`config.mk`:
```
export PLATFORM = ihp-sg13g2
export DESIGN_NAME = dmem_port_arbiter
export DESIGN_NICKNAME = d
export VERILOG_FILES = /design/src/rtl/dmem_port_arbiter.sv
export SDC_FILE = /design/constraint.sdc
export NUM_CORES = 1
export LEC_CHECK = 0
export ABC_AREA = 1
export CORE_AREA = 18 18 134 108
export CTS_CLUSTER_DIAMETER = 50
export CTS_CLUSTER_SIZE = 5
export DETAILED_ROUTE_END_ITERATION = 8
export DIE_AREA = 0 0 152 126
export DONT_BUFFER_PORTS = 1
export SLEW_MARGIN = 20
export SYNTH_ARGS = -nofsm -noshare
export SYNTH_HDL_FRONTEND = slang
export SYNTH_SLANG_ARGS = --single-unit
```
`constraint.sdc`:
```
create_clock -name clk -period 1.3 [get_ports clk]
set_input_delay 0.195 -clock clk [delete_from_list [all_inputs] [get_ports clk]]
set_output_delay 0.195 -clock clk [all_outputs]
set_load 0.05 [all_outputs]
```
`src/rtl/dmem_port_arbiter.sv`:
```
// Round-robin arbiter sharing a single-port, 1-cycle-latency data memory between
// the CPU data path (m0) and the DMA engine (m1), with a saturating contention counter.
module dmem_port_arbiter #(
  parameter int AWID  = 10,
  parameter int CNT_W = 16
) (
  input  logic             clk,
  input  logic             resetn,

  input  logic             m0_req,
  input  logic             m0_we,
  input  logic [AWID-1:0]  m0_addr,
  input  logic [3:0]       m0_byteen,
  input  logic [31:0]      m0_wdata,
  output logic             m0_ack,
  output logic             m0_rvalid,
  output logic [31:0]      m0_rdata,

  input  logic             m1_req,
  input  logic             m1_we,
  input  logic [AWID-1:0]  m1_addr,
  input  logic [3:0]       m1_byteen,
  input  logic [31:0]      m1_wdata,
  output logic             m1_ack,
  output logic             m1_rvalid,
  output logic [31:0]      m1_rdata,

  output logic [AWID-1:0]  dmem_addr,
  output logic             dmem_wren,
  output logic [3:0]       dmem_byteen,
  output logic [31:0]      dmem_wrdata,
  input  logic [31:0]      dmem_rddata,

  output logic [CNT_W-1:0] conflict_cnt_o
);

  logic last_gnt;   // 1 = m1 owned the most recent grant
  logic rd_pend;
  logic rd_owner;   // 1 = pending read belongs to m1
  logic gnt0;
  logic gnt1;

  // On a tie the requester that did not win last time is served.
  always_comb begin
    gnt0 = m0_req & (~m1_req | last_gnt);
    gnt1 = m1_req & (~m0_req | ~last_gnt);
  end

  assign m0_ack = gnt0;
  assign m1_ack = gnt1;

  always_comb begin
    dmem_addr   = m0_addr;
    dmem_byteen = m0_byteen;
    dmem_wrdata = m0_wdata;
    dmem_wren   = gnt0 & m0_we;
    if (gnt1) begin
      dmem_addr   = m1_addr;
      dmem_byteen = m1_byteen;
      dmem_wrdata = m1_wdata;
      dmem_wren   = m1_we;
    end
  end

  always_ff @(posedge clk or negedge resetn) begin
    if (!resetn) begin
      last_gnt       <= 1'b1;
      rd_pend        <= 1'b0;
      rd_owner       <= 1'b0;
      conflict_cnt_o <= '0;
    end else begin
      if (gnt0)
        last_gnt <= 1'b0;
      else if (gnt1)
        last_gnt <= 1'b1;
      rd_pend  <= (gnt0 & ~m0_we) | (gnt1 & ~m1_we);
      rd_owner <= gnt1;
      if (m0_req && m1_req && !(&conflict_cnt_o))
        conflict_cnt_o <= conflict_cnt_o + CNT_W'(1);
    end
  end

  // Read return is a passthrough gated to the owner; the other port sees zero.
  always_comb begin
    m0_rvalid = rd_pend & ~rd_owner;
    m1_rvalid = rd_pend &  rd_owner;
    m0_rdata  = m0_rvalid ? dmem_rddata : 32'h0;
    m1_rdata  = m1_rvalid ? dmem_rddata : 32'h0;
  end

endmodule

```
# [Word-level counts from Yosys, hierarchy flattened]
# Cells that the tools add are included.
[word_totals] regBits=19 inputBits=130 output_inout_bits=131
[classes] addsub=1 mux=8 bitwise=16 n_reduce_logical=5
[op_table] operator="32-bit two-way mux" count=3
[op_table] operator="16-bit by 1-bit adder with 16-bit output, second input constant" count=1
[op_table] operator="16-bit AND reduction" count=1
[op_table] operator="10-bit two-way mux" count=1
[op_table] operator="1-bit AND" count=7
[op_table] operator="1-bit NOT" count=6
[op_table] operator="4-bit two-way mux" count=1
[op_table] operator="1-bit two-way mux" count=3
[op_table] operator="1-bit OR" count=3
[op_table] operator="1-bit logical AND" count=2
[op_table] operator="2-bit nonzero test" count=1
[op_table] operator="1-bit logical NOT" count=1

# [Longest topological paths before layout]
# Gate-level depths: netlist (run 1).
[logic_depth] ltp_word=5 depth_mapped=11 ltp_nobuf=10

# [Worst setup path after synthesis (run 1)]
# Ideal clock, no wire load.
[synth_timing] path_type="register -> register" startpoint="register conflict_cnt_o[0]" endpoint="register conflict_cnt_o[3]" t_arrival_ps=1573 required_ps=1182 path_slack_ps=-392 path_stages_with_launch=12 n_path_buf=1 synth_period_minus_slack_ps=1692 path_cell_list="dfrbpq_1 > nand2_2 > nor3_2 > nand4_1 > nor3_2 > nand3_1 > nor3_2 > nand3_1 > buf_4 > nand2_1 > nand2_2 > nand2_2"
[synth_between] elab_chain_len=3 word_cells_on_any_way=4 cone_classes="1 x add/sub; 3 x reduce/logical"
[synth_lines] element="start, declared" line="34" rtl="output logic [CNT_W-1:0] conflict_cnt_o"
[synth_lines] element="start signal, assigned" line="79" rtl="conflict_cnt_o <= conflict_cnt_o + CNT_W'(1);"
[synth_lines] element="parallel branches: the longest is 3 deep, another holds 16-bit by 1-bit adder with 16-bit output"
# Several ways; the timed one is not identified.
# A chain may end at the register's enable or synchronous reset.

# [Worst setup path in the final report (run 1)]
[layout_timing] startpoint="register conflict_cnt_o[0]" endpoint="register conflict_cnt_o[4]"
# Same word-level chain as after synthesis.

==> impl_results.md, run 1 <==
- DIE HEIGHT: 126 um
- CTS tree: built
- Min-delay worst type: in2reg
- Port buffer count: 0
- Int Pwr: 1.50 mW
- Rows: 23
- Multi-input logic area: ~0.0022 mm2
- Clk pwr share: approximately 13%
- Final setup fails: 16
- Final worst slack: -0.141 ns
- Mapped Cells: approximately 280
- Least-Margin Pin Slew: 0.316 ns
- Worst clock skew: 0.00296 ns
- Hold Slack: ~0.088 ns
- Mapped Area: approximately 0.0034 mm2
- Vias in the first global route: ~2300
- First-pass GRT wire length: between 15000 and 20000 um
- Core Area: between 0.01 and 0.015 mm2
- Yosys reg bits: 19
- PD cells: between 400 and 500 mW/mm2
- Drt wl/cell: 33.7 um
- Sequential share of power: 36.5%
- Fin crit share: 111%
- Synth cell types: 19
- Initial antenna violation count: 0
- IR Drop Worst-Case VDD: 6.31 mV
- Reg2Reg Depth: 13
- Number of tapcells: 0
- Drt pass-1 iters: 4
- Final instance area: roughly 0.0055 mm2
- Final ANT Viol Nets: 0
- Global route overflow: 0
- Fmax achieved: 694 MHz
- Worst Setup SP: conflict_cnt_o[0]
- Clk sinks: 19
- Pins over their fanout limit: 0
- P_sw: between 0.9 and 1 mW
- Max incr delay on CP: approximately 0.2 ns
- Total GRT Usage: approximately a tenth
- Crit path required time: about 1.4 ns
- RePlAce Congestion: about 0.7
- Total wire length: about 15000 um
- Max Slew Vio Count: 0
- Net Sw Frac: about 40%
- Clock-pin slew on the worst setup and hold paths: ~0.040 ns
- Comb power frac: about half
- Syn Nets: between 400 and 500
- H-tree depth: 2
- Worst reg2reg path endpoint: conflict_cnt_o[4]
- Vias: approximately 2300
- Share of cells above drive strength 1: roughly a third
- Leakage: 331 nW
- Area after DPL: 0.00504 mm2
- Pre-CTS setup slack: -0.110 ns
- CP endpoint: conflict_cnt_o[4]
- Syn avg cell area: 12.1 um2
- Tot Pwr: roughly 2.5 mW
- Violated checks: negative setup slack
- RSZ-0062 raised after global routing: yes
- Final Critical Period: about 1.4 ns
- Max cap viols: 0
- Sequential-to-total area share from yosys stat: a little over a quarter
- Worst-skew pair later-pin latency: about 0.19 ns
- Residual DRC: 0
- Clock root buffer: buf_4
- Antenna diode count: 0
- Largest net degree at the start of global routing: 20
- Hold violation count in the final report: 0
- HPWL after DPL: 12700 um
- Area delta synth->final: 60.0%
- Arrival @ worst endpoint: 1.52 ns
- Synthesis Warnings: 1
- Max-slew headroom: between 80% and 90%
- Setup crit start kind: flip-flop
- Critical path class: reg2reg
- Inserted Clock Buffers: 5
- Die footprint: ~0.019 mm2
- Worst R2R Start: conflict_cnt_o[0]
- Fillcell total: roughly 600
- Vias per cell: 5.43
- Slowest-stage cell, CP: dfrbpq_2
- Initial drt markers: 88
- Status: complete, but fails checks
- Starting Density: 34.1%
- Die Span X: roughly 150 um
- Reg area: around 940 um2
- CP Max Fanout: 6
- CP Capture Type: flip-flop
- Register-to-register setup slack: -0.14 ns
- Final net count: 560
- Critical-path cell list: nand2_2 -> nor3_2 -> nand4_1 -> buf_2 -> nor3_2 -> nand3_1 -> nor3_2 -> nand3_1 -> buf_4 -> buf_1 -> buf_1 -> nand3_1 -> nand2_1
- Num ports: between 200 and 300
- Clk buf depth: 2
## power groups by stage
stage / registers (mW) / logic (mW) / clock network, mW
2_1_floorplan: 1.03 / 0.696 / 0
3_3_place_gp: 0.914 / 1.19 / 0
3_5_place_dp: 0.919 / 1.20 / 0
4_1_cts: 0.908 / 1.24 / 0.314
5_1_grt: 0.914 / 1.33 / 0.342
6_report: 0.909 / 1.27 / 0.312
## metal layers
layer	wire (um)	GRT usage [%]	vias to the layer above
Metal4	133	0	0
Metal5	0	0	-
Metal2	7730	23.6	1122
Metal1	-	-	1181
Metal3	6670	15.7	37
## sequential cells by signal (all words and copies together) (netlist names)
name and cells:
conflict_cnt_o 16, last_gnt 1, rd_owner 1, rd_pend 1
## per-stage QoR
step,TNS (ns),utilization (%),std cells
6_report,-1.81,54.6,431
3_3_place_gp,-0.0442,50.1,403
3_5_place_dp,-0.933,50.1,403
5_1_grt,-3.93,54.6,431
2_1_floorplan,-3.94,-,283
4_1_cts,-0.838,53.1,426
## cell usage after synthesis
cell	count	area share (%)
a21oi_1	3	0.79
buf_1	11	2.3
buf_4	2	0.85
dfrbpq_1	19	27
inv_1	50	7.9
inv_2	2	0.42
mux2_1	46	24
nand2_1	32	6.8
nand2_2	12	3.8
nand2b_1	1	0.26
nand3_1	16	4.2
nand4_1	1	0.32
nor2_1	70	15
nor2b_1	3	0.79
nor3_1	5	1.3
nor3_2	3	1.4
o21ai_1	3	0.79
xnor2_1	1	0.42
xor2_1	3	1.3
## worst min-delay path by stage
stage / from / to / slack (ns) / cells past startpoint
floorplan: m1_we / rd_pend / 0.28 / 1
global placement: m1_we / rd_pend / 0.29 / 1
detailed placement: m1_we / rd_pend / 0.29 / 1
CTS: m1_we / rd_pend / 0.08 / 1
global route: m1_we / rd_pend / 0.08 / 1
finish: m1_we / rd_pend / 0.09 / 1
## area by class of cell
type / count / area share [%]
multi-input combinational: 199 / 40.5
sequential: 19 / 17.1
clock buffer: 7 / 1.59
inverter: 52 / 5.25
clock inverter: 1 / 0.0991
timing repair buffer: 153 / 35.4
## critical path: cells and delay by family (launching register included)
family,cells,cell delay [ns]
simple gates,9,0.77
flops,1,0.20
buf+inv,4,0.38
## cells in the final DEF, fill, tap and decap left out, types with 4 or more instances in the layout
master and instances:
mux2_1 28, nand2_2 25, buf_2 29, buf_1 75
buf_8 42, dfrbpq_1 15, mux2_2 18, buf_4 13
dfrbpq_2 4, nor2_1 63, nor3_1 4, inv_1 50
nor3_2 4, nand2_1 19, nand3_1 16, nor2_2 7
## kinds of logic (layout without fill, tap and decap cells)
logic type	after synthesis	count (layout)	share of synthesized area, %
XOR/XNOR	4	4	1.69
multiplexers	46	46	24.3
AND/OR/NAND/NOR	143	143	33.7
flip-flops	19	19	27.1
buffers and inverters	65	213	11.5
AO/OA/AOI/OAI	6	6	1.59
## what timing repair did
| action | in CTS | in global routing |
|---|---|---|
| hold buffers | 0 | 0 |
| setup buffers | 15 | 6 |
| cloned | 0 | 0 |
| resized for setup | 23 | 40 |
| setup endpoints to repair | 47 | 70 |
| pin swaps | 6 | 3 |
No activity file was read; power rests on OpenSTA's default activity.
==> run 2: changes to the inputs <==
--- a/config.mk
+++ b/config.mk
@@ -12,6 +12,7 @@
 export DETAILED_ROUTE_END_ITERATION = 8
 export DIE_AREA = 0 0 152 126
 export DONT_BUFFER_PORTS = 1
+export SKIP_CTS_REPAIR_TIMING = 1
 export SLEW_MARGIN = 20
 export SYNTH_ARGS = -nofsm -noshare
 export SYNTH_HDL_FRONTEND = slang
==> impl_results.md, run 2 (synthesized netlist as in run 1, its figures left out) <==
- Hold violation count in the final report: 0 (unchanged)
- Arrival @ worst endpoint: 1.51 ns (was 1.52 ns)
- Final Critical Period: 1.45 ns (was 1.44 ns)
- Pre-CTS setup slack: -0.110 ns (unchanged)
- Vias: 2333 (was 2340)
- Least-Margin Pin Slew: 0.309 ns (was 0.316 ns)
- P_sw: 0.984 mW (was 0.995 mW)
- Clk buf depth: 2 (unchanged)
- Number of buffers and inverters on the critical path: 3 (was 4)
- Top reg by flops: conflict_cnt_o (unchanged)
- Max-slew headroom: 87.7% (was 87.4%)
- Final setup fails: 23 (was 16)
- HPWL after DPL: 12700 um (unchanged)
- RePlAce Congestion: 0.699 (unchanged)
- CP Max Fanout: 4 (was 6)
- Fillcell total: 582 (was 590)
- Violated checks: negative setup slack (unchanged)
- Worst clock skew: 0.00353 ns (was 0.00296 ns)
- Die footprint: 0.0192 mm2 (unchanged)
- Max Slew Vio Count: 0 (unchanged)
- Max incr delay on CP: 0.20 ns (about the same)
- Crit-path most repeated cell: nor3_2
- Setup crit start kind: flip-flop (unchanged)
- Final ANT Viol Nets: 0 (unchanged)
- Num ports: 261 (unchanged)
- Number of tapcells: 0 (unchanged)
- Comb power frac: 51.1% (was 51.0%)
- PD cells: 451 mW/mm2 (was 454 mW/mm2)
- Min-delay worst type: in2reg (unchanged)
- Total GRT Usage: 9.27% (was 9.56%)
- Sequential share of power: 36.6% (was 36.5%)
- Most frequent cells in the layout: buf_1, nor2_1, inv_1, buf_8, buf_2 (unchanged)
- Commonest non-fill, non-tap cell in the layout: buf_1 (unchanged)
- Starting Density: 34.1% (unchanged)
- DIE HEIGHT: 126 um (unchanged)
- Pins over their fanout limit: 0 (unchanged)
- Status: complete, but fails checks (unchanged)
- Core Area: 0.0101 mm2 (unchanged)
- Critical-path cell list: nand2_2 -> nor3_2 -> nand4_1 -> buf_2 -> nor3_2 -> nand3_1 -> nor3_2 -> buf_2 -> nand3_1 -> buf_1 -> o21ai_1 (was nand2_2 -> nor3_2 -> nand4_1 -> buf_2 -> nor3_2 -> nand3_1 -> nor3_2 -> nand3_1 -> buf_4 -> buf_1 -> buf_1 -> nand3_1 -> nand2_1)
- Global route overflow: 0 (unchanged)
- RSZ-0062 raised after global routing: yes (unchanged)
- Antenna diode count: 0 (unchanged)
- Total wire length: 14500 um (about the same)
- Port buffer count: 0 (unchanged)
- Inserted Clock Buffers: 5 (unchanged)
- Initial antenna violation count: 0 (unchanged)
- Tot Pwr: 2.49 mW (about the same)
- First-pass GRT wire length: 19300 um (was 19900 um)
- IR Drop Worst-Case VDD: 6.49 mV (was 6.31 mV)
- CP Capture Type: flip-flop (unchanged)
- Clock root buffer: buf_4 (unchanged)
- Slowest-stage cell, CP: dfrbpq_2 (unchanged)
- Max cap viols: 0 (unchanged)
- Final worst slack: -0.146 ns (was -0.141 ns)
- Critical path class: reg2reg (unchanged)
- Clk pwr share: 12.3% (was 12.5%)
- Fmax achieved: 691 MHz (was 694 MHz)
- Delay-heaviest family, CP: simple AND/OR/NAND/NOR gates (unchanged)
- Drt pass-1 iters: 4 (unchanged)
- Rows: 23 (unchanged)
- Vias in the first global route: 2269 (was 2316)
- Residual DRC: 0 (unchanged)
- Dpl cells: 403 (unchanged)
- Int Pwr: 1.50 mW (about the same)
- Largest net degree at the start of global routing: 20 (unchanged)
- Die Span X: 152 um (unchanged)
- Area delta synth->final: 60.6% (was 60.0%)
- Drt wl/cell: 34.2 um (was 33.7 um)
- Clock-pin slew on the worst setup and hold paths: 0.04 ns (about the same)
- Net Sw Frac: 39.6% (was 39.9%)
- Crit path required time: 1.36 ns (was 1.38 ns)
- Clk sinks: 19 (unchanged)
- Register-to-register setup slack: -0.15 ns (was -0.14 ns)
- Post-Route Utilization: 54.8% (was 54.6%)
- Final setup TNS: -2.09 ns (was -1.81 ns)
- Fin crit share: 111% (about the same)
- Non-filler cells, final: 424 (was 431)
- Worst-skew pair later-pin latency: 0.19 ns (about the same)
- Reg area: 938 um2 (unchanged)
- Multi-input logic area: 0.00221 mm2 (was 0.00223 mm2)
- Leakage: 333 nW (was 331 nW)
- Vias per cell: 5.50 (was 5.43)
- Initial drt markers: 106 (was 88)
- Final net count: 553 (was 560)
- Hold Slack: 0.0882 ns (was 0.0877 ns)
- H-tree depth: 2 (unchanged)
- CTS tree: built (unchanged)
- Share of cells above drive strength 1: 34.9% (was 34.3%)
- Final instance area: 0.00551 mm2 (was 0.00549 mm2)
- Max reg flops: 16 (unchanged)
- Area after DPL: 0.00504 mm2 (unchanged)
==> run 2: area by class of cell <==
class,instances,area share [%]
clock buffers,7,1.58
clock inverters,1,0.0988
flip-flops and latches,19,17.0
inverters,52,5.24
multi-input cells,199,40.2
repair buffers,146,35.9
==> run 2: per-layer routing <==
metal   up-vias  wire length [um]  GRT usage (%)
Metal5        -                 0              0
Metal2     1118              7500           22.2
Metal4        0               267         0.0490
Metal3       45              6720           15.7
Metal1     1170                 -              -
==> run 2: worst paths after layout <==
path	from	end	cells after the start
worst max-delay path	conflict_cnt_o[1]	conflict_cnt_o[15]	11
worst min-delay path	m1_we	rd_pend	1
worst max register to register	conflict_cnt_o[1]	conflict_cnt_o[15]	11
worst min register to register	conflict_cnt_o[13]	conflict_cnt_o[13]	2
max in group asynchronous	resetn	conflict_cnt_o[10]	0
min in group asynchronous	resetn	conflict_cnt_o[0]	0
==> run 2: power by group through the flow <==
| stage | clock (mW) | sequential, mW | combinational, mW |
|---|---|---|---|
| global route | 0.338 | 0.914 | 1.33 |
| global placement | 0 | 0.914 | 1.19 |
| floorplan | 0 | 1.03 | 0.696 |
| CTS | 0.314 | 0.909 | 1.20 |
| finish | 0.306 | 0.910 | 1.27 |
| detailed placement | 0 | 0.919 | 1.20 |
==> run 3: changes to the inputs <==
--- a/config.mk
+++ b/config.mk
@@ -5,12 +5,11 @@
 export SDC_FILE = /design/constraint.sdc
 export NUM_CORES = 1
 export LEC_CHECK = 0
-export ABC_AREA = 1
-export CORE_AREA = 18 18 134 108
+export CORE_AREA = 18 18 130 105
 export CTS_CLUSTER_DIAMETER = 50
 export CTS_CLUSTER_SIZE = 5
 export DETAILED_ROUTE_END_ITERATION = 8
-export DIE_AREA = 0 0 152 126
+export DIE_AREA = 0 0 148 123
 export DONT_BUFFER_PORTS = 1
 export SKIP_CTS_REPAIR_TIMING = 1
 export SLEW_MARGIN = 20
==> impl_results.md, run 3 <==
- Area fraction in compound gates after synthesis: 4.42% (was 1.59%)
- DIE HEIGHT: 123 um (was 126 um)
- Worst reg2reg path endpoint: conflict_cnt_o[14] (was conflict_cnt_o[15])
- Post-synthesis xor/xnor area fraction: 1.82% (was 1.69%)
- Most frequent cell after synthesis: and2_1 (was nor2_1)
- HPWL after DPL: 12500 um (was 12700 um)
- Simple-Gate Fraction of Synth Area: 31.4% (was 33.7%)
- Worst R2R Start: conflict_cnt_o[8] (was conflict_cnt_o[1])
- Top cell type's share of synthesized area: 29.1% (was 27.1%)
- Largest family of logic cells by synthesized area: simple AND/OR/NAND/NOR gates (unchanged)
- Commonest non-fill, non-tap cell in the layout: buf_8 (was buf_1)
- Leakage: 303 nW (was 333 nW)
- Non-filler cells, final: 339 (was 424)
- Crit-path most repeated cell: buf_8 (was nor3_2)
- Critical path class: reg2out (was reg2reg)
- Initial drt markers: 73 (was 106)
- Drt wl/cell: 39.6 um (was 34.2 um)
- Final ANT Viol Nets: 0 (unchanged)
- CP Max Fanout: 8 (was 4)
- Synth cell types: 24 (was 19)
- Clock root buffer: buf_4 (unchanged)
- GR Util Metal3: 15.6% (was 15.7%)
- Max-slew headroom: 88.1% (was 87.7%)
- Core Area: 0.00926 mm2 (was 0.0101 mm2)
- Synthesis Warnings: 1 (unchanged)
- IR Drop Worst-Case VDD: 5.72 mV (was 6.49 mV)
- Starting Density: 34.5% (was 34.1%)
- Fin crit share: 96.6% (was 111%)
- Status: finished, final reports clean (was complete, but fails checks)
- Max incr delay on CP: 0.19 ns (was 0.20 ns)
- Tot Pwr: 2.77 mW (was 2.49 mW)
- Hold violation count in the final report: 0 (unchanged)
- Most frequent cells in the layout: buf_8, and2_1, mux2_1, buf_1, dfrbpq_1 (was buf_1, nor2_1, inv_1, buf_8, buf_2)
- Rows: 22 (was 23)
- Yosys reg bits: 19 (unchanged)
- Comb power frac: 55.2% (was 51.1%)
- Metal2 usage: 22.7% (was 22.2%)
- Die Span X: 148 um (was 152 um)
- Top_reg_cell synth: dfrbpq_1 (unchanged)
- H-tree depth: 2 (unchanged)
- Area delta synth->final: 77.7% (was 60.6%)
- Die footprint: 0.0182 mm2 (was 0.0192 mm2)
- Fillcell total: 456 (was 582)
- Sequential-to-total area share from yosys stat: 29.1% (was 27.1%)
- Int Pwr: 1.71 mW (was 1.50 mW)
- Port buffer count: 0 (unchanged)
- PD cells: 487 mW/mm2 (was 451 mW/mm2)
- Inserted Clock Buffers: 5 (unchanged)
- Reg area: 933 um2 (was 938 um2)
- Least-Margin Pin Slew: 0.298 ns (was 0.309 ns)
- Initial antenna violation count: 0 (unchanged)
- Arrival @ worst endpoint: 1.06 ns (was 1.51 ns)
- Sequential share of power: 35.0% (was 36.6%)
- Dpl cells: 328 (was 403)
- Synth top area cells: dfrbpq_1, mux2_1, and2_1 (was dfrbpq_1, mux2_1, nor2_1)
- Worst Setup SP: last_gnt (was conflict_cnt_o[1])
- Fmax achieved: 796 MHz (was 691 MHz)
- Total wire length: 13400 um (was 14500 um)
- Syn avg cell area: 14.9 um2 (was 12.1 um2)
- Clk buf depth: 2 (unchanged)
- Gr busiest metal: Metal2 (unchanged)
- Slowest-stage cell, CP: dfrbpq_2 (unchanged)
- Max cap viols: 0 (unchanged)
- Worst-skew pair later-pin latency: 0.18 ns (was 0.19 ns)
- P_sw: 1.05 mW (was 0.984 mW)
- Crit path required time: 1.11 ns (was 1.36 ns)
- Top reg by flops: conflict_cnt_o (unchanged)
- Vias: 2000 (was 2333)
- CP Capture Type: output pin (was flip-flop)
- Clock-pin slew on the worst setup and hold paths: 0.04 ns (about the same)
- Residual DRC: 0 (unchanged)
- Final worst slack: 0.0437 ns (was -0.146 ns)
- Worst clock skew: 0.00175 ns (was 0.00353 ns)
- Syn Nets: 345 (was 413)
- Reg2Reg Depth: 4 (was 11)
- Multiplexer area fraction after synthesis: 28.4% (was 24.3%)
- Final Critical Period: 1.26 ns (was 1.45 ns)
- Max Slew Vio Count: 0 (unchanged)
- Mapped Cells: 215 (was 283)
- First-pass GRT wire length: 18400 um (was 19300 um)
- Clk pwr share: 9.8% (was 12.3%)
- Setup crit start kind: flip-flop (unchanged)
- RePlAce Congestion: 0.622 (was 0.699)
- Multi-input logic area: 0.00213 mm2 (was 0.00221 mm2)
- Commonest cells in the netlist: and2_1, mux2_1, dfrbpq_1 (was nor2_1, inv_1, mux2_1)
- Register-to-register setup slack: 0.19 ns (was -0.15 ns)
- Global route overflow: 0 (unchanged)
- Total GRT Usage: 9.40% (was 9.27%)
- CP endpoint: dmem_wrdata[19] (was conflict_cnt_o[15])
- Mapped Area: 0.00320 mm2 (was 0.00343 mm2)
- Net Sw Frac: 38.0% (was 39.6%)
- Number of tapcells: 0 (unchanged)
- Pre-CTS setup slack: 0.0717 ns (was -0.110 ns)
- Area leader, netlist: dfrbpq_1 (unchanged)
- Max reg flops: 16 (unchanged)
- Drt pass-1 iters: 4 (unchanged)
- Vias in the first global route: 1982 (was 2269)
- Critical-path cell list: nand2b_2 -> nand2_2 -> inv_4 -> buf_8 -> buf_8 -> mux2_1 -> buf_8 (was nand2_2 -> nor3_2 -> nand4_1 -> buf_2 -> nor3_2 -> nand3_1 -> nor3_2 -> buf_2 -> nand3_1 -> buf_1 -> o21ai_1)
- Clk sinks: 19 (unchanged)
- Pins over their fanout limit: 0 (unchanged)
- Min-delay worst type: in2reg (unchanged)
- Final setup fails: 0 (was 23)
- Vias per cell: 5.90 (was 5.50)
- Largest net degree at the start of global routing: 20 (unchanged)
- Num ports: 261 (unchanged)
- Antenna diode count: 0 (unchanged)
- Final net count: 470 (was 553)
- CTS tree: built (unchanged)
- Share of cells above drive strength 1: 34.2% (was 34.9%)
- Metal4 Usage GRT: 0% (was 0.0490%)
run 3: cell count changes after synthesis, sizes merged, moves of 7 or more:
cell,previous run,this run
nand3,16,5
nor3,8,0
a21oi,3,10
inv,52,6
nor2,70,5
and2,0,70
nand2,44,7
run 3: final cells by class:
type                            count  area share, %
Clock buffer                        5           1.28
Inverter                            6          0.670
Sequential cell                    19           16.4
Multi-Input combinational cell    176           37.5
Timing Repair Buffer              132           44.1
Clock inverter                      1         0.0958
run 3: how the worst min path moves through the flow:
stage | startpoint | to | slack [ns] | depth (start not counted)
2_1_floorplan | m1_req | last_gnt | 0.27 | 1
3_3_place_gp | m1_req | last_gnt | 0.28 | 1
3_5_place_dp | m1_req | last_gnt | 0.29 | 1
4_1_cts | m1_req | last_gnt | 0.08 | 1
5_1_grt | m1_req | last_gnt | 0.08 | 1
6_report | m1_req | last_gnt | 0.08 | 1
run 3: kinds of logic after synthesis:
group	count (synthesis)
compound gates	15
xor+xnor	4
buf+inv	20
flops	19
mux	50
simple gates	107
run 3: power by group through the flow:
| stage | registers [mW] | logic, mW | clock network, mW |
|---|---|---|---|
| floorplan | 1.17 | 0.709 | 0 |
| global placement | 0.975 | 1.49 | 0 |
| detailed placement | 0.977 | 1.51 | 0 |
| CTS | 0.967 | 1.52 | 0.280 |
| global route | 0.977 | 1.60 | 0.300 |
| finish | 0.968 | 1.53 | 0.271 |
run 3: routing by layer:
metal | up-vias | wire (um)
Metal5 | - | 0
Metal4 | 0 | 156
Metal3 | 29 | 6250
Metal2 | 978 | 7020
Metal1 | 993 | -
run 3: metrics by stage:
step           hold WS [ns]  util [%]  instance area (um2)  setup TNS (ns)
2_1_floorplan         0.269         -                 3200               0
5_1_grt              0.0776      61.4                 5680          -0.238
4_1_cts              0.0772      60.4                 5600           -3.60
6_report             0.0818      61.4                 5680               0
3_5_place_dp          0.288      59.6                 5520               0
3_3_place_gp          0.285      59.6                 5520               0
run 3: worst max-delay path, delay by kind of cell (launching register included):
kind	cells	cell delay, ns
buf+inv	4	0.32
flops	1	0.19
mux	1	0.19
simple gates	2	0.16
